`config.mk`:
```
export PLATFORM = asap7
export DESIGN_NAME = multicycle_control
export DESIGN_NICKNAME = d
export VERILOG_FILES = /design/src/rtl/control_pkg.sv /design/src/rtl/alu_decoder.sv /design/src/rtl/multicycle_control.sv
export SDC_FILE = /design/constraint.sdc
export NUM_CORES = 1
export LEC_CHECK = 0
export ABC_CLOCK_PERIOD_IN_PS = 165
export BUFFER_PORTS_ARGS = -buffer_cell BUFx3_ASAP7_75t_R
export CAP_MARGIN = 20
export CELL_PAD_IN_SITES_DETAIL_PLACEMENT = 1
export CELL_PAD_IN_SITES_GLOBAL_PLACEMENT = 1
export CORE_ASPECT_RATIO = 0.8
export CORE_UTILIZATION = 31
export CORNER = BC
export DETAILED_ROUTE_END_ITERATION = 8
export PLACE_DENSITY = 0.75
export SYNTH_ARGS = -nofsm -noshare
export SYNTH_HDL_FRONTEND = slang
export SYNTH_SLANG_ARGS = --single-unit
```
`constraint.sdc`:
```
# times in ps, capacitances in fF
create_clock -name clk -period 165 [get_ports clk]
set_input_delay 0 -clock clk [delete_from_list [all_inputs] [get_ports clk]]
set_output_delay 0 -clock clk [all_outputs]
set_load 1 [all_outputs]
```
`src/rtl/control_pkg.sv`:
```
// Shared encodings for the multicycle ARM control path: FSM states, ALU
// operations, data-processing commands and condition codes.
package control_pkg;

  localparam logic [3:0] FETCH  = 4'd0;
  localparam logic [3:0] DECODE = 4'd1;
  localparam logic [3:0] MEMADR = 4'd2;
  localparam logic [3:0] MEMRD  = 4'd3;
  localparam logic [3:0] MEMWB  = 4'd4;
  localparam logic [3:0] MEMWR  = 4'd5;
  localparam logic [3:0] EXECR  = 4'd6;
  localparam logic [3:0] EXECI  = 4'd7;
  localparam logic [3:0] ALUWB  = 4'd8;
  localparam logic [3:0] BRANCH = 4'd9;

  localparam logic [2:0] ALU_ADD = 3'b000;
  localparam logic [2:0] ALU_SUB = 3'b001;
  localparam logic [2:0] ALU_AND = 3'b010;
  localparam logic [2:0] ALU_ORR = 3'b011;
  localparam logic [2:0] ALU_ADC = 3'b100;

  localparam logic [3:0] CMD_AND = 4'b0000;
  localparam logic [3:0] CMD_SUB = 4'b0010;
  localparam logic [3:0] CMD_ADD = 4'b0100;
  localparam logic [3:0] CMD_ADC = 4'b0101;
  localparam logic [3:0] CMD_CMP = 4'b1010;
  localparam logic [3:0] CMD_ORR = 4'b1100;
  localparam logic [3:0] CMD_MOV = 4'b1101;

  localparam logic [3:0] COND_EQ = 4'b0000;
  localparam logic [3:0] COND_NE = 4'b0001;
  localparam logic [3:0] COND_CS = 4'b0010;
  localparam logic [3:0] COND_CC = 4'b0011;
  localparam logic [3:0] COND_MI = 4'b0100;
  localparam logic [3:0] COND_PL = 4'b0101;
  localparam logic [3:0] COND_VS = 4'b0110;
  localparam logic [3:0] COND_VC = 4'b0111;
  localparam logic [3:0] COND_HI = 4'b1000;
  localparam logic [3:0] COND_LS = 4'b1001;
  localparam logic [3:0] COND_GE = 4'b1010;
  localparam logic [3:0] COND_LT = 4'b1011;
  localparam logic [3:0] COND_GT = 4'b1100;
  localparam logic [3:0] COND_LE = 4'b1101;
  localparam logic [3:0] COND_AL = 4'b1110;
  localparam logic [3:0] COND_NV = 4'b1111;

endpackage

```
`src/rtl/alu_decoder.sv`:
```
// Data-processing command decode: ALU operation, flag-write mask, suppressed
// register write and shifter routing.
module alu_decoder
  import control_pkg::*;
(
  input  logic [3:0] cmd,
  input  logic       s_bit,
  output logic [2:0] alu_ctl,
  output logic [1:0] flag_w,
  output logic       no_write,
  output logic       shift
);

  always_comb begin
    alu_ctl  = ALU_ADD;
    flag_w   = 2'b00;
    no_write = 1'b0;
    shift    = 1'b0;
    case (cmd)
      CMD_AND: begin alu_ctl = ALU_AND; flag_w = s_bit ? 2'b10 : 2'b00; end
      CMD_SUB: begin alu_ctl = ALU_SUB; flag_w = s_bit ? 2'b11 : 2'b00; end
      CMD_ADD: begin alu_ctl = ALU_ADD; flag_w = s_bit ? 2'b11 : 2'b00; end
      CMD_ADC: begin alu_ctl = ALU_ADC; flag_w = s_bit ? 2'b11 : 2'b00; end
      CMD_ORR: begin alu_ctl = ALU_ORR; flag_w = s_bit ? 2'b10 : 2'b00; end
      // compare always updates all four flags and never writes a register
      CMD_CMP: begin alu_ctl = ALU_SUB; flag_w = 2'b11; no_write = 1'b1; end
      CMD_MOV: begin
        alu_ctl = ALU_ADD;
        shift   = 1'b1;
        flag_w  = s_bit ? 2'b10 : 2'b00;
      end
      default: no_write = 1'b1;
    endcase
  end

endmodule

```
`src/rtl/multicycle_control.sv`:
```
// Multicycle ARM sequencer: per-state datapath strobes and selects, NZCV flag
// register and condition-field evaluation in DECODE.
module multicycle_control
  import control_pkg::*;
(
  input  logic       clk,
  input  logic       n_reset,
  input  logic [3:0] cond,
  input  logic [1:0] op,
  input  logic [5:0] funct,
  input  logic [3:0] rd,
  input  logic [3:0] alu_flags,
  output logic       pc_w,
  output logic       adr_src,
  output logic       mem_w,
  output logic       ir_w,
  output logic       reg_w,
  output logic [1:0] result_src,
  output logic       alu_src_a,
  output logic [1:0] alu_src_b,
  output logic [1:0] imm_src,
  output logic [1:0] reg_src,
  output logic [2:0] alu_ctl,
  output logic       shift,
  output logic [3:0] flags
);

  logic [3:0] state, state_nx;
  logic [2:0] dec_alu_ctl;
  logic [1:0] flag_w;
  logic       no_write, dec_shift, cond_ok;
  logic       f_n, f_z, f_c, f_v;

  assign {f_n, f_z, f_c, f_v} = flags;

  alu_decoder u_alu_decoder (
    .cmd      (funct[4:1]),
    .s_bit    (funct[0]),
    .alu_ctl  (dec_alu_ctl),
    .flag_w   (flag_w),
    .no_write (no_write),
    .shift    (dec_shift)
  );

  always_comb begin
    cond_ok = 1'b0;
    case (cond)
      COND_EQ: cond_ok = f_z;
      COND_NE: cond_ok = !f_z;
      COND_CS: cond_ok = f_c;
      COND_CC: cond_ok = !f_c;
      COND_MI: cond_ok = f_n;
      COND_PL: cond_ok = !f_n;
      COND_VS: cond_ok = f_v;
      COND_VC: cond_ok = !f_v;
      COND_HI: cond_ok = f_c && !f_z;
      COND_LS: cond_ok = !f_c || f_z;
      COND_GE: cond_ok = (f_n == f_v);
      COND_LT: cond_ok = (f_n != f_v);
      COND_GT: cond_ok = !f_z && (f_n == f_v);
      COND_LE: cond_ok = f_z || (f_n != f_v);
      COND_AL: cond_ok = 1'b1;
      default: cond_ok = 1'b0;
    endcase
  end

  always_ff @(posedge clk or negedge n_reset) begin
    if (!n_reset) begin
      state <= FETCH;
      flags <= 4'b0000;
    end else begin
      state <= state_nx;
      if (state == EXECR || state == EXECI) begin
        if (flag_w[1]) flags[3:2] <= alu_flags[3:2];
        if (flag_w[0]) flags[1:0] <= alu_flags[1:0];
      end
    end
  end

  always_comb begin
    state_nx = FETCH;
    case (state)
      FETCH:  state_nx = DECODE;
      DECODE: begin
        if (cond_ok) begin
          case (op)
            2'b00:   state_nx = funct[5] ? EXECI : EXECR;
            2'b01:   state_nx = MEMADR;
            2'b10:   state_nx = BRANCH;
            default: state_nx = FETCH;
          endcase
        end
      end
      MEMADR: state_nx = funct[0] ? MEMRD : MEMWR;
      MEMRD:  state_nx = MEMWB;
      EXECR,
      EXECI:  state_nx = no_write ? FETCH : ALUWB;
      default: state_nx = FETCH;
    endcase
  end

  always_comb begin
    pc_w       = 1'b0;
    adr_src    = 1'b0;
    mem_w      = 1'b0;
    ir_w       = 1'b0;
    reg_w      = 1'b0;
    result_src = 2'b00;
    alu_src_a  = 1'b0;
    alu_src_b  = 2'b00;
    alu_ctl    = ALU_ADD;
    shift      = 1'b0;
    imm_src    = op;
    reg_src    = {op == 2'b01, op == 2'b10};
    case (state)
      FETCH: begin
        ir_w       = 1'b1;
        pc_w       = 1'b1;
        alu_src_a  = 1'b1;
        alu_src_b  = 2'b10;
        result_src = 2'b10;
      end
      DECODE: begin
        alu_src_a  = 1'b1;
        alu_src_b  = 2'b10;
        result_src = 2'b10;
      end
      MEMADR: alu_src_b = 2'b01;
      MEMRD:  adr_src = 1'b1;
      MEMWB: begin
        result_src = 2'b01;
        pc_w       = (rd == 4'd15);
        reg_w      = (rd != 4'd15);
      end
      MEMWR: begin
        adr_src = 1'b1;
        mem_w   = 1'b1;
      end
      EXECR: begin
        alu_ctl = dec_alu_ctl;
        shift   = dec_shift;
      end
      EXECI: begin
        alu_src_b = 2'b01;
        alu_ctl   = dec_alu_ctl;
        shift     = dec_shift;
      end
      ALUWB: begin
        pc_w  = (rd == 4'd15);
        reg_w = (rd != 4'd15);
      end
      BRANCH: begin
        alu_src_b  = 2'b01;
        result_src = 2'b10;
        pc_w       = 1'b1;
      end
      default: ;
    endcase
  end

endmodule

```
`asap7_excerpts/config.mk`:
```
# Some lines of asap7/config.mk
# A value set with ?= is a default, which the design's own settings replace.
export DONT_USE_CELLS          = *x1p*_ASAP7* *xp*_ASAP7*
export DONT_USE_CELLS          += SDF* ICG*
export IO_PLACER_H             ?= M4
export IO_PLACER_V             ?= M5
export MIN_ROUTING_LAYER       ?= M2
export MIN_CLK_ROUTING_LAYER   ?= M4
export MAX_ROUTING_LAYER       ?= M7
```
`asap7_excerpts/tech.lef`:
```
# Some lines of asap7/lef/asap7_tech_1x_201209.lef
LAYER M1
  TYPE ROUTING ;
  DIRECTION VERTICAL ;
  PITCH 0.036 ;
  WIDTH 0.018 ;
END M1
LAYER M2
  TYPE ROUTING ;
  DIRECTION HORIZONTAL ;
  WIDTH 0.018 ;
  PITCH 0.045 0.036 ;
END M2
LAYER M3
  TYPE ROUTING ;
  DIRECTION VERTICAL ;
  PITCH 0.036 ;
  WIDTH 0.018 ;
END M3
LAYER M4
  TYPE ROUTING ;
  DIRECTION HORIZONTAL ;
  PITCH 0.048 ;
  WIDTH 0.024 ;
END M4
LAYER M5
  TYPE ROUTING ;
  DIRECTION VERTICAL ;
  PITCH 0.048 ;
  WIDTH 0.024 ;
END M5
LAYER M6
  TYPE ROUTING ;
  DIRECTION HORIZONTAL ;
  PITCH 0.064 ;
  WIDTH 0.032 ;
END M6
LAYER M7
  TYPE ROUTING ;
  DIRECTION VERTICAL ;
  PITCH 0.064 ;
  WIDTH 0.032 ;
  TYPE ROUTING ;
  DIRECTION VERTICAL ;
END M7
# Some lines of asap7/lef/asap7sc7p5t_28_R_1x_220121a.lef
SITE asap7sc7p5t
  CLASS CORE ;
  SIZE 0.054 BY 0.270 ;
END asap7sc7p5t
```
`asap7_excerpts/setRC.tcl`:
```
# Some lines of asap7/setRC.tcl
# kohm/um and fF/um, for estimates until the routed wires are extracted.
set_layer_rc -layer M2 -resistance 4.62311E-02 -capacitance 1.84542E-01
set_layer_rc -layer M3 -resistance 3.63251E-02 -capacitance 1.53955E-01
set_layer_rc -layer M4 -resistance 2.03083E-02 -capacitance 1.89434E-01
set_layer_rc -layer M5 -resistance 1.93005E-02 -capacitance 1.71593E-01
set_layer_rc -layer M6 -resistance 1.18619E-02 -capacitance 1.76146E-01
set_layer_rc -layer M7 -resistance 1.25311E-02 -capacitance 1.47030E-01
set_wire_rc -signal -resistance 3.23151E-02 -capacitance 1.73323E-01
set_wire_rc -clock -resistance 5.13971E-02 -capacitance 1.44549E-01
```
`asap7_excerpts/cells.lib`:
```
/* Parts of the Liberty data used for synthesis and timing (excerpt, values as in the source).
   Cells: for some kinds of gate, the type with the most instances after synthesis (run 1). Some
   cells of the worst setup path after layout (run 1) are included. Some of that path's arcs have
   their delay table, with only the index points near the path's slews and loads. Of an arc's
   conditions, only those that set its delay on the path are kept. All files have the units and
   conditions of the first. Other cells, attributes and tables are omitted. */
/* asap7/lib/NLDM/asap7sc7p5t_AO_RVT_FF_nldm_211120.lib.gz */
library (asap7sc7p5t_AO_RVT_FF_nldm_211120) {
  delay_model : table_lookup;
  capacitive_load_unit (1,ff);
  leakage_power_unit : "1pW";
  time_unit : "1ps";
  voltage_unit : "1V";
  input_threshold_pct_fall : 50;
  input_threshold_pct_rise : 50;
  nom_temperature : 0;
  nom_voltage : 0.77;
  output_threshold_pct_fall : 50;
  output_threshold_pct_rise : 50;
  slew_lower_threshold_pct_fall : 10;
  slew_lower_threshold_pct_rise : 10;
  slew_upper_threshold_pct_fall : 90;
  slew_upper_threshold_pct_rise : 90;
  operating_conditions (PVT_0P77V_0C) {
    process : 1;
    temperature : 0;
    voltage : 0.77;
  }
  lu_table_template (delay_template_7x7_x1) {
    variable_1 : input_net_transition;
    variable_2 : total_output_net_capacitance;
  }
  cell (AO21x1_ASAP7_75t_R) {
    area : 0.08748;
    leakage_power () {
      value : 82.0151;
    }
    pin (Y) {
      direction : output;
      function : "(A1 * A2) + (B)";
      timing () {
        related_pin : "B";
        timing_sense : positive_unate;
        timing_type : combinational;
        when : "(!A1 * A2)";
        cell_fall (delay_template_7x7_x1) {
          index_1 ("5, 10, 20");
          index_2 ("1.44, 2.88, 5.76");
          values ( \
            "17.1689, 20.9613, 27.8794", \
            "18.2854, 22.0666, 28.9953", \
            "20.3957, 24.1997, 31.1317" \
          );
        }
      }
    }
    pin (A1) {
      direction : input;
      capacitance : 0.620008;
    }
    pin (A2) {
      direction : input;
      capacitance : 0.634173;
    }
    pin (B) {
      direction : input;
      capacitance : 0.634463;
    }
  }
}
/* asap7/lib/NLDM/asap7sc7p5t_INVBUF_RVT_FF_nldm_220122.lib.gz */
library (asap7sc7p5t_INVBUF_RVT_FF_nldm_211120) {
  cell (INVx1_ASAP7_75t_R) {
    area : 0.04374;
    leakage_power () {
      value : 32.6162;
    }
    pin (Y) {
      direction : output;
      function : "!A";
    }
    pin (A) {
      direction : input;
      capacitance : 0.683716;
    }
  }
}
/* asap7/lib/NLDM/asap7sc7p5t_OA_RVT_FF_nldm_211120.lib.gz */
library (asap7sc7p5t_OA_RVT_FF_nldm_211120) {
  lu_table_template (delay_template_7x7_x1) {
    variable_1 : input_net_transition;
    variable_2 : total_output_net_capacitance;
  }
  cell (OA211x2_ASAP7_75t_R) {
    area : 0.11664;
    pin (Y) {
      direction : output;
      function : "(A1 * B * C) + (A2 * B * C)";
      timing () {
        related_pin : "C";
        timing_sense : positive_unate;
        timing_type : combinational;
        when : "(A1 * A2 * B)";
        cell_fall (delay_template_7x7_x1) {
          index_1 ("5, 10, 20");
          index_2 ("1.44, 2.88");
          values ( \
            "27.1437, 30.0481", \
            "28.6706, 31.5883", \
            "31.9513, 34.8739" \
          );
        }
      }
    }
    pin (A1) {
      direction : input;
      capacitance : 0.541166;
    }
    pin (A2) {
      direction : input;
      capacitance : 0.570419;
    }
    pin (B) {
      direction : input;
      capacitance : 0.437017;
    }
    pin (C) {
      direction : input;
      capacitance : 0.447261;
    }
  }
}
/* asap7/lib/NLDM/asap7sc7p5t_SIMPLE_RVT_FF_nldm_211120.lib.gz */
library (asap7sc7p5t_SIMPLE_RVT_FF_nldm_250407) {
  lu_table_template (delay_template_7x7) {
    variable_1 : input_net_transition;
    variable_2 : total_output_net_capacitance;
  }
  cell (AND3x1_ASAP7_75t_R) {
    area : 0.08748;
    cell_leakage_power : 64.4823;
    leakage_power () {
      value : 64.4823;
    }
    pin (Y) {
      direction : output;
      function : "(A * B * C)";
    }
    pin (A) {
      direction : input;
      capacitance : 0.653322;
    }
    pin (B) {
      direction : input;
      capacitance : 0.612447;
    }
    pin (C) {
      direction : input;
      capacitance : 0.645417;
    }
  }
  cell (OR4x1_ASAP7_75t_R) {
    area : 0.10206;
    pin (Y) {
      direction : output;
      function : "(A) + (B) + (C) + (D)";
      timing () {
        related_pin : "D";
        timing_sense : positive_unate;
        timing_type : combinational;
        cell_fall (delay_template_7x7) {
          index_1 ("10, 20, 40");
          index_2 ("0.72, 1.44, 2.88");
          values ( \
            "26.2724, 29.148, 33.85", \
            "27.7786, 30.6621, 35.3639", \
            "30.1552, 33.0999, 37.8695" \
          );
        }
      }
    }
    pin (A) {
      direction : input;
      capacitance : 0.65693;
    }
    pin (B) {
      direction : input;
      capacitance : 0.613645;
    }
    pin (C) {
      direction : input;
      capacitance : 0.612334;
    }
    pin (D) {
      direction : input;
      capacitance : 0.630443;
    }
  }
}
/* asap7/lib/NLDM/asap7sc7p5t_SEQ_RVT_FF_nldm_220123.lib */
library (asap7sc7p5t_SEQ_RVT_FF_nldm_220123) {
  lu_table_template (delay_template_7x7) {
    variable_1 : input_net_transition;
    variable_2 : total_output_net_capacitance;
  }
  cell (DFFASRHQNx1_ASAP7_75t_R) {
    area : 0.37908;
    pin (QN) {
      direction : output;
      function : "IQN";
      timing () {
        related_pin : "CLK";
        timing_sense : non_unate;
        timing_type : rising_edge;
        cell_fall (delay_template_7x7) {
          index_1 ("5, 10, 20");
          index_2 ("0.72, 1.44, 2.88");
          values ( \
            "36.5224, 40.4407, 46.7566", \
            "38.0546, 41.9779, 48.2945", \
            "40.8568, 44.7739, 51.0991" \
          );
        }
      }
    }
    pin (CLK) {
      direction : input;
      capacitance : 0.503152;
    }
    pin (D) {
      direction : input;
      capacitance : 0.623429;
    }
    pin (RESETN) {
      direction : input;
      capacitance : 0.802909;
    }
    pin (SETN) {
      direction : input;
      capacitance : 1.16446;
    }
    ff (IQN,IQNN) {
      clear : "!SETN";
      clocked_on : "CLK";
      next_state : "!D";
      preset : "!RESETN";
    }
  }
}
```
The excerpt's cells in the synthesized netlist (run 1)

Instances and area:

| cell                          | number | area of all instances (um^2) |
|---|---|---|
| INVx1                         | 21     | 0.919 |
| AND3x1                        | 11     | 0.962 |
| AO21x1                        | 11     | 0.962 |
| DFFASRHQNx1                   | 8      | 3.033 |
| OA211x2                       | 4      | 0.467 |
| OR4x1                         | 2      | 0.204 |
| types not in the excerpt (17) | 58     | 5.657 |
| all cells                     | 115    | 12.203 |

Cell delays on the worst setup path of the routed design (run 1)

Extracted parasitics: loads include the wires, and delays are computed at the effective capacitance, not at the whole load.

Kind: register to register
Launch clock arrival: 28.2 ps

Arcs:

| cell        | pins    | transitions | input wire delay (ps) | input slew (ps) | fanout | load capacitance (fF) | cell delay (ps) | arrival at the output (ps) |
|---|---|---|---|---|---|---|---|---|
| DFFASRHQNx1 | CLK->QN | rise->fall  | 0.0                   | 11.3            | 3      | 2.66                  | 47.6            | 75.8 |
| AND2x2      | B->Y    | fall->fall  | 0.3                   | 26.2            | 1      | 0.71                  | 19.1            | 95.1 |
| AO21x1      | B->Y    | fall->fall  | 0.0                   | 5.9             | 2      | 1.79                  | 18.2            | 113.4 |
| OR4x1       | D->Y    | fall->fall  | 0.1                   | 12.5            | 1      | 0.55                  | 25.9            | 139.4 |
| OA211x2     | C->Y    | fall->fall  | 0.0                   | 8.8             | 1      | 0.72                  | 26.8            | 166.3 |
| AND3x2      | A->Y    | fall->fall  | 0.1                   | 9.3             | 4      | 2.83                  | 15.4            | 181.7 |
| AO33x2      | B1->Y   | fall->fall  | 0.2                   | 10.1            | 1      | 0.79                  | 27.1            | 209.1 |

Arrival: 209.1 ps
Required time: 189.4 ps
Slack: -19.8 ps

==> results.cfg, run 1 <==
[pwr]
pwr_density_cell_mw_per_mm2 = 40200
ir_drop_v = 0.00702
p_seq_share_pct = 18.0
p_comb_share_pct = 75.8
netSwitchingFraction_pct = 36.3
p_int_w = 0.000524
power.leakage_nw = 14.3
p_switching_w = 0.000298
clkPwrFrac_pct = 6.2

[worst_setup_path]
crit_family = compound AO/OA/AOI/OAI gates
r2r_slack_ps = -20
crit_fanout = 4
crit_path_max_incr_delay_ps = 48
endpoint_kind = flip-flop
rr_endpoint = state[1]
path_class = reg -> reg
crit_buf_inv = 0
crit_arrival_ps = 209
r2r_start = flags[0]
path_cells = AND2x2, AO21x1, OR4x1, OA211x2, AND3x2, AO33x2
worstSetupStartpointType = flip-flop
crit_path_top_delay_cell = DFFASRHQNx1
reg2reg_depth = 6
crit_required_ps = 189

[cells_and_area]
syn2layout_area_growth_pct = 67.5
fin_nets = 219
stdcell_count = 235
drive_gt1_share_pct = 56.9
finalInstanceArea_um2 = 20.4
antennaDiodeCount = 0

[synth]
ys_top_cells_by_count = INVx1, AND3x1, AO21x1
netlist_top_cells_area = DFFASRHQNx1, AND3x1, AO21x1, INVx1, AND4x1
yosysSeqAreaShare_pct = 24.9
synth_async_sr_flop_share_pct = 100
synth.avg_cell_area_um2 = 0.106
yosysUniqueCellTypes = 23
yosysTopAreaCell = DFFASRHQNx1
synthFlopType = DFFASRHQNx1
synth_warnings = 1
ys_ff_latch = 8
syn_area_um2 = 12.2
yosys.cell_count.top_type = INVx1
synthCells = 115
synth_top_area_share_pct = 24.9

[floorplan]
die_y_um = 7.61
core_um2 = 37.6
start_util_pct = 32.4
io_pins = 44
die_w_um = 9.01
num_rows = 20
dieArea_um2 = 68.6

[grt]
grt_pass1_vias = 1415
grt_usage_pct = 7.12
grt_pass1_wl_um = 615
overflow = 0
grt_max_degree = 10

[sta]
worst_hold_slack_ps = 1.11
fin_tns_setup_ps = -79.8
hold_viol = 0
fin_crit_sh_pct = 112
relSlewSlack_pct = 87.4
skew_ps = 1.70
setup_viol = 8
maxSlewViolCount = 0
rsz0062_at_grt = true
fin_ws_ps = -19.8
worst_pin_slew_ps = 40.4
fmax_mhz = 5410
min_period_ps = 185

[outcome]
violations = negative setup slack
outcome = complete, but fails checks

[routing]
vias = 1311
route.detailed.drc = 0
dr.pass1.iters = 2
antenna_left = 0
dr.first_iter.drc_count = 5
wl_per_cell_um = 1.57
wirelength_um = 370
post_drt_via_cell_ratio = 5.58

[clocking]
cts_buffers = 3
clkTransAtPathRegs_ps = 12
cts_tree = done
clockBufferDepth = 2
clockRootBuffer = BUFx2
h-tree-depth = 1
clock_latency_ps = 29
cts.sinks = 8

[placement]
placedCellCount = 209
hpwlAfterDp_um = 290
place_area_um2 = 17.9
numPortBuffers = 43
dp_worst_setup_slack_ps = -18.5
place_congestion = 0.486

[min_path]
hold_end = state[2]
min_path_cells = 4
hold_class = in -> reg
hold_start = op[0]

[job]
drv_cap = 0
[power by group through the flow]
stage	clock network (W)	registers (W)	logic, W
finish	0.0000509	0.000148	0.000623
global route	0.0000556	0.000150	0.000651
CTS	0.0000499	0.000146	0.000597
detailed placement	0	0.000149	0.000545
global placement	0	0.000147	0.000539
floorplan	0	0.000144	0.000349
[layout make-up]
class                      instances  area (um^2)
fill                             331         17.2
timing repair buffer              77         6.71
clock buffer                       3        0.219
sequential                         8         3.03
tie                                8        0.350
inverter                          22         1.02
multi-input combinational         77         7.95
tap                               40         1.17
[worst register-to-register path: stages, from the launching register on]
cell	delay, ps
DFFASRHQNx1	48
AND2x2	19
AO21x1	18
OR4x1	26
OA211x2	27
AND3x2	15
AO33x2	27
[how the worst max path moves through the flow]
stage                         from        to  slack [ps]  cells past startpoint
final                     flags[0]  state[1]         -20                      6
after global routing      flags[0]  state[1]         -24                      6
after CTS                 flags[0]  state[1]         -19                      6
after detailed placement  flags[3]  state[1]         -18                      6
after global placement    flags[0]  state[1]         -15                      6
after floorplan           flags[0]  state[1]         -18                      6
[placed cells by master, fill, tap and decap left out, types with 3 or more instances in the layout]
master,n
AND2x2,5
AND3x1,10
AND4x1,8
AO21x1,10
BUFx2,17
BUFx3,60
BUFx6f,3
DFFASRHQNx1,8
INVx1,18
INVx2,4
NAND2x1,7
OA211x2,4
OA21x2,4
OR3x1,6
TIEHIx1,8
XOR2x2,3
[flip-flops by register name (all words and copies together) (netlist names)]
name   cells
state      4
flags      4
[repair_timing]
action / 4_1_cts / 5_1_grt
pin swaps: 6 / 4
hold buffers: 14 / 0
hold endpoints to repair: 14 / 0
setup buffers: 7 / 2
gates cloned: 0 / 0
endpoints found under the setup margin: 10 / 14
gates resized for setup: 5 / 7
[through the flow]
step	power, W	util (%)
global route	0.000856	54.3
floorplan	0.000493	-
global placement	0.000686	47.6
CTS	0.000794	53.2
detailed placement	0.000694	47.6
finish	0.000822	54.3
[cell families after synthesis]
| kind of cell | Yosys count | synth area share (%) |
|---|---|---|
| other | 1 | 0.358 |
| buffers and inverters | 29 | 12.2 |
| and+or+nand+nor | 47 | 35.0 |
| xor gates and xnor gates | 5 | 6.57 |
| DFF | 8 | 24.9 |
| AOI/OAI and AO/OA | 25 | 21.0 |
[routing by layer]
metal	global-route usage [%]	wire length, um
M7	0	0
M6	0	0
M5	3.55	29
M4	3.74	34
M3	15.3	182
M2	12.4	123
(Power assumes the default switching activity.)
==> inputs of run 2 (changes only) <==
--- a/config.mk
+++ b/config.mk
@@ -15,6 +15,7 @@
 export CORNER = BC
 export DETAILED_ROUTE_END_ITERATION = 8
 export PLACE_DENSITY = 0.75
+export SKIP_CTS_REPAIR_TIMING = 1
 export SYNTH_ARGS = -nofsm -noshare
 export SYNTH_HDL_FRONTEND = slang
 export SYNTH_SLANG_ARGS = --single-unit
==> run 2 against run 1 <==
The run still ends with negative setup slack unresolved. Register-to-register slack is essentially flat. Flip-flop and latch count is the same. Highest routed layer unchanged. Worst setup slack got worse by 0.42 ps. Combinational power fell by 3%. Worst hold slack better by 0.72 ps.
==> results.cfg, run 2 (same netlist as run 1, synthesis figures left out) <==
[outcome]
outcome = complete, but fails checks
violations = negative setup slack

[cells_and_area]
final_common_cell = BUFx3
fillers = 333
syn2layout_area_growth_pct = 64.5
mostFrequentLayoutCells = BUFx3, INVx1, BUFx2, AND3x1, AO21x1
reg.largest.list = flags (4), state (4)
utilization_pct = 53.4
fin_nets = 218
drive_gt1_share_pct = 56.7
antennaDiodeCount = 0

[sta]
fin_ws_ps = -20.2
fin_crit_sh_pct = 112
relSlewSlack_pct = 87.5
min_period_ps = 185
setup_viol = 9
hold_viol = 0
fmax_mhz = 5400
skew_ps = 1.22
rsz0062_at_grt = true
worst_pin_slew_ps = 39.9
maxSlewViolCount = 0

[worst_setup_path]
worstSetupStartpointType = flip-flop
crit_path_top_delay_cell = DFFASRHQNx1
rr_endpoint = state[1]
crit_required_ps = 188
path_class = reg -> reg
critPathLaunch = flags[0]
crit_buf_inv = 0
crit_family = compound AO/OA/AOI/OAI gates
r2r_slack_ps = -20
crit_fanout = 4
crit_arrival_ps = 209
crit_path_max_incr_delay_ps = 47
crit_cells = 6
r2r_start = flags[0]
endpoint_kind = flip-flop
reg2reg_depth = 6
crit_end = state[1]
path_cells = AND2x2, AO21x1, OR4x1, OA211x2, AND3x2, AO33x2

[grt]
grt_pass1_wl_um = 541
grt_pass1_vias = 1298
overflow = 0
grt_usage_pct = 6.17
grt_max_degree = 10

[routing]
wl_m3_um = 175
dr.pass1.iters = 2
antenna_left = 0
m2Wirelength_um = 115
post_drt_via_cell_ratio = 5.51
vias = 1290
wirelength_um = 352
dr.first_iter.drc_count = 15
route.detailed.drc = 0
m4_wirelength_um = 34
wl_per_cell_um = 1.50

[placement]
numPortBuffers = 43
hpwlAfterDp_um = 290
place_congestion = 0.486

[floorplan]
die_y_um = 7.61
io_pins = 44
start_util_pct = 32.4
dieArea_um2 = 68.6
num_rows = 20
die_w_um = 9.01
core_um2 = 37.6

[pwr]
ir_drop_v = 0.00692
pwr_density_cell_mw_per_mm2 = 40100
power.leakage_nw = 13.8
fin_total_pwr_w = 0.000805

[clocking]
cts_tree = done
cts_buffers = 3
clockBufferDepth = 2
cts.sinks = 8
h-tree-depth = 1
clkTransAtPathRegs_ps = 11
clockRootBuffer = BUFx2
clock_latency_ps = 28

[min_path]
hold_class = in -> reg

[job]
drv_cap = 0
-- run 2: changes by cell type in the layout (fill, tap and decap cells not counted), sizes merged --
| cell | previous run | this run |
|---|---|---|
| BUF | 80 | 79 |
-- run 2: worst min path at each step --
| stage | slack [ps] | from | depth (start not counted) | to |
|---|---|---|---|---|
| 5_1_grt | 2 | op[0] | 4 | state[2] |
| 4_1_cts | -35 | n_reset | 1 | state[2] |
| 6_report | 2 | op[0] | 4 | state[2] |
| 3_3_place_gp | 2 | n_reset | 1 | state[0] |
| 3_5_place_dp | 3 | n_reset | 1 | state[2] |
| 2_1_floorplan | -17 | n_reset | 0 | flags[0] |
-- run 2: final cells by class --
class / instances / area, um^2 / area share (%)
flip-flops and latches: 8 / 3.03 / 15.1
multi-input cells: 77 / 7.79 / 38.8
well taps: 40 / 1.17 / 5.81
clock buffers: 3 / 0.219 / 1.09
inverters: 22 / 1.02 / 5.08
repair buffers: 76 / 6.50 / 32.4
tie cells: 8 / 0.350 / 1.74
-- run 2: layer usage --
layer	vias to the layer above	share of wire, %	GRT usage [%]
M7	-	0	0
M1	537	-	-
M4	25	9.7	3.61
M2	666	33	11.4
M5	0	7.4	2.98
M6	0	0	0
M3	62	50	12.5
-- run 2: per-stage QoR --
stage	setup slack, ps	instance area (um^2)	cells	hold slack (ps)	TNS, ps
after floorplan	-18.4	12.5	122	-16.9	-46.0
after global placement	-15.3	17.9	209	1.77	-42.1
after detailed placement	-18.5	17.9	209	2.56	-53.6
after CTS	-20.2	18.1	212	-34.8	-109
after global routing	-24.1	20.1	234	2.42	-148
final	-20.2	20.1	234	1.83	-89.6
-- run 2: worst min-delay path: stages --
cell and delay (ps):
BUFx3 10, INVx1 7, AND3x1 11, AO21x1 13
-- run 2: where the power goes --
part           internal (W)  switching (W)   total, W
combinational      0.000374       0.000232   0.000606
sequential         0.000116      0.0000337   0.000149
clock             0.0000244      0.0000255  0.0000498
==> inputs of run 3 (changes only) <==
--- a/config.mk
+++ b/config.mk
@@ -15,6 +15,7 @@
 export CORNER = BC
 export DETAILED_ROUTE_END_ITERATION = 8
 export PLACE_DENSITY = 0.75
+export REMOVE_ABC_BUFFERS = 1
 export SKIP_CTS_REPAIR_TIMING = 1
 export SYNTH_ARGS = -nofsm -noshare
 export SYNTH_HDL_FRONTEND = slang
==> run 3 against run 2 <==
The flow still finishes with violations (negative setup slack). Clock-buffer cell count stayed put. Flip-flop and latch count stayed put. Worst setup slack better by 0.65 ps. Critical path depth stayed put. Largest power group unchanged. Highest routed layer unchanged.
==> results.cfg, run 3 (same netlist as run 1, synthesis figures left out) <==
[floorplan]
start_util_pct = 32.4
die_w_um = 9.01
io_pins = 44
num_rows = 20
dieArea_um2 = 68.6
die_y_um = 7.61
core_um2 = 37.6

[routing]
dr.first_iter.drc_count = 18
routed.top_layer = M5
dr.pass1.iters = 2
m2Wirelength_um = 129
wl_per_cell_um = 1.62
m4_wirelength_um = 42
route.detailed.drc = 0
wl_m3_um = 179
wirelength_um = 377
vias = 1367
post_drt_via_cell_ratio = 5.87
antenna_left = 0

[outcome]
violations = negative setup slack
outcome = complete, but fails checks

[cells_and_area]
syn2layout_area_growth_pct = 65.8
final_common_cell = BUFx3
mostFrequentLayoutCells = BUFx3, INVx1, BUFx2, AO21x1, AND3x1
antennaDiodeCount = 0
reg.largest.list = flags (4), state (4)
drive_gt1_share_pct = 55.4
fin_nets = 217

[pwr]
power.leakage_nw = 14.0
fin_total_pwr_w = 0.000810
ir_drop_v = 0.00821
pwr_density_cell_mw_per_mm2 = 40000

[sta]
worst_hold_slack_ps = 1.60
fin_crit_sh_pct = 112
skew_ps = 2.13
maxSlewViolCount = 0
rsz0062_at_grt = true
hold_viol = 0
fin_tns_setup_ps = -59.9
fmax_mhz = 5420
relSlewSlack_pct = 88.7
setup_viol = 7
min_period_ps = 185
worst_pin_slew_ps = 36.0
fin_ws_ps = -19.5

[clocking]
clkTransAtPathRegs_ps = 13
clock_latency_ps = 29
cts.sinks = 8
clockBufferDepth = 2
clockRootBuffer = BUFx2
h-tree-depth = 1
cts_buffers = 3
cts_tree = done

[worst_setup_path]
crit_arrival_ps = 210
endpoint_kind = flip-flop
crit_path_max_incr_delay_ps = 47
path_class = reg -> reg
crit_cells = 6
reg2reg_depth = 6
crit_required_ps = 191
crit_path_top_delay_cell = DFFASRHQNx1
r2r_slack_ps = -20
worstSetupStartpointType = flip-flop
path_cells = AND2x2, AO21x1, OR4x1, OA211x2, AND3x4, AO33x2
crit_buf_inv = 0
crit_family = compound AO/OA/AOI/OAI gates
crit_fanout = 4

[placement]
dp_worst_setup_slack_ps = -20.5
hpwlAfterDp_um = 294
numPortBuffers = 43
place_congestion = 0.539

[job]
drv_cap = 0

[min_path]
hold_class = in -> async

[grt]
grt_pass1_vias = 1292
grt_usage_pct = 6.46
grt_pass1_wl_um = 563
grt_max_degree = 9
overflow = 0
run 3: cell types whose count changed in the layout (fill, tap and decap cells not counted):
cell	delta
BUFx3	-2
AO21x1	+1
OR3x2	+1
AND2x2	-1
INVx2	-1
NAND2x1	+1
AND2x4	+1
AND3x2	-2
AND3x4	+2
NAND2x2	-1
AO21x2	-1
INVx1	+1
OR3x1	-1
BUFx6f	+1
run 3: power breakdown:
part	internal [W]	leakage [nW]	total, W	switching [W]
logic	0.000375	13.0	0.000609	0.000234
clock network	0.0000244	0.130	0.0000514	0.0000271
registers	0.000116	0.936	0.000149	0.0000336
run 3: area by class of cell:
| class | instances | area, um^2 |
|---|---|---|
| repair buffers | 75 | 6.47 |
| clock buffers | 3 | 0.219 |
| inverters | 22 | 1.01 |
| multi-input cells | 77 | 7.99 |
| well taps | 40 | 1.17 |
| fillers | 317 | 17.4 |
| flip-flops and latches | 8 | 3.03 |
| tie cells | 8 | 0.350 |
run 3: through the flow:
| stage | util [%] | area [um^2] | cells |
|---|---|---|---|
| global route | 53.8 | 20.2 | 233 |
| CTS | 48.5 | 18.3 | 213 |
| finish | 53.8 | 20.2 | 233 |
| detailed placement | 47.9 | 18.0 | 210 |
| floorplan | - | 12.0 | 115 |
| global placement | 47.9 | 18.0 | 210 |
run 3: final timing paths:
check / to / start
max: state[1] / flags[0]
min: state[1] / n_reset
max reg2reg: state[1] / flags[0]
min reg2reg: flags[0] / flags[0]
max in group asynchronous: state[0] / n_reset
min in group clk: state[1] / funct[0]
run 3: worst min-delay path, cell delays in order:
cell,delay (ps)
BUFx2,10
BUFx2,12
BUFx3,11
BUFx2,21
run 3: metal layers:
| metal | global-route usage [%] | up-vias |
|---|---|---|
| M1 | - | 535 |
| M2 | 13.3 | 710 |
| M3 | 12.6 | 88 |
| M4 | 3.55 | 34 |
| M5 | 2.41 | 0 |
| M6 | 0 | 0 |
| M7 | 0 | - |
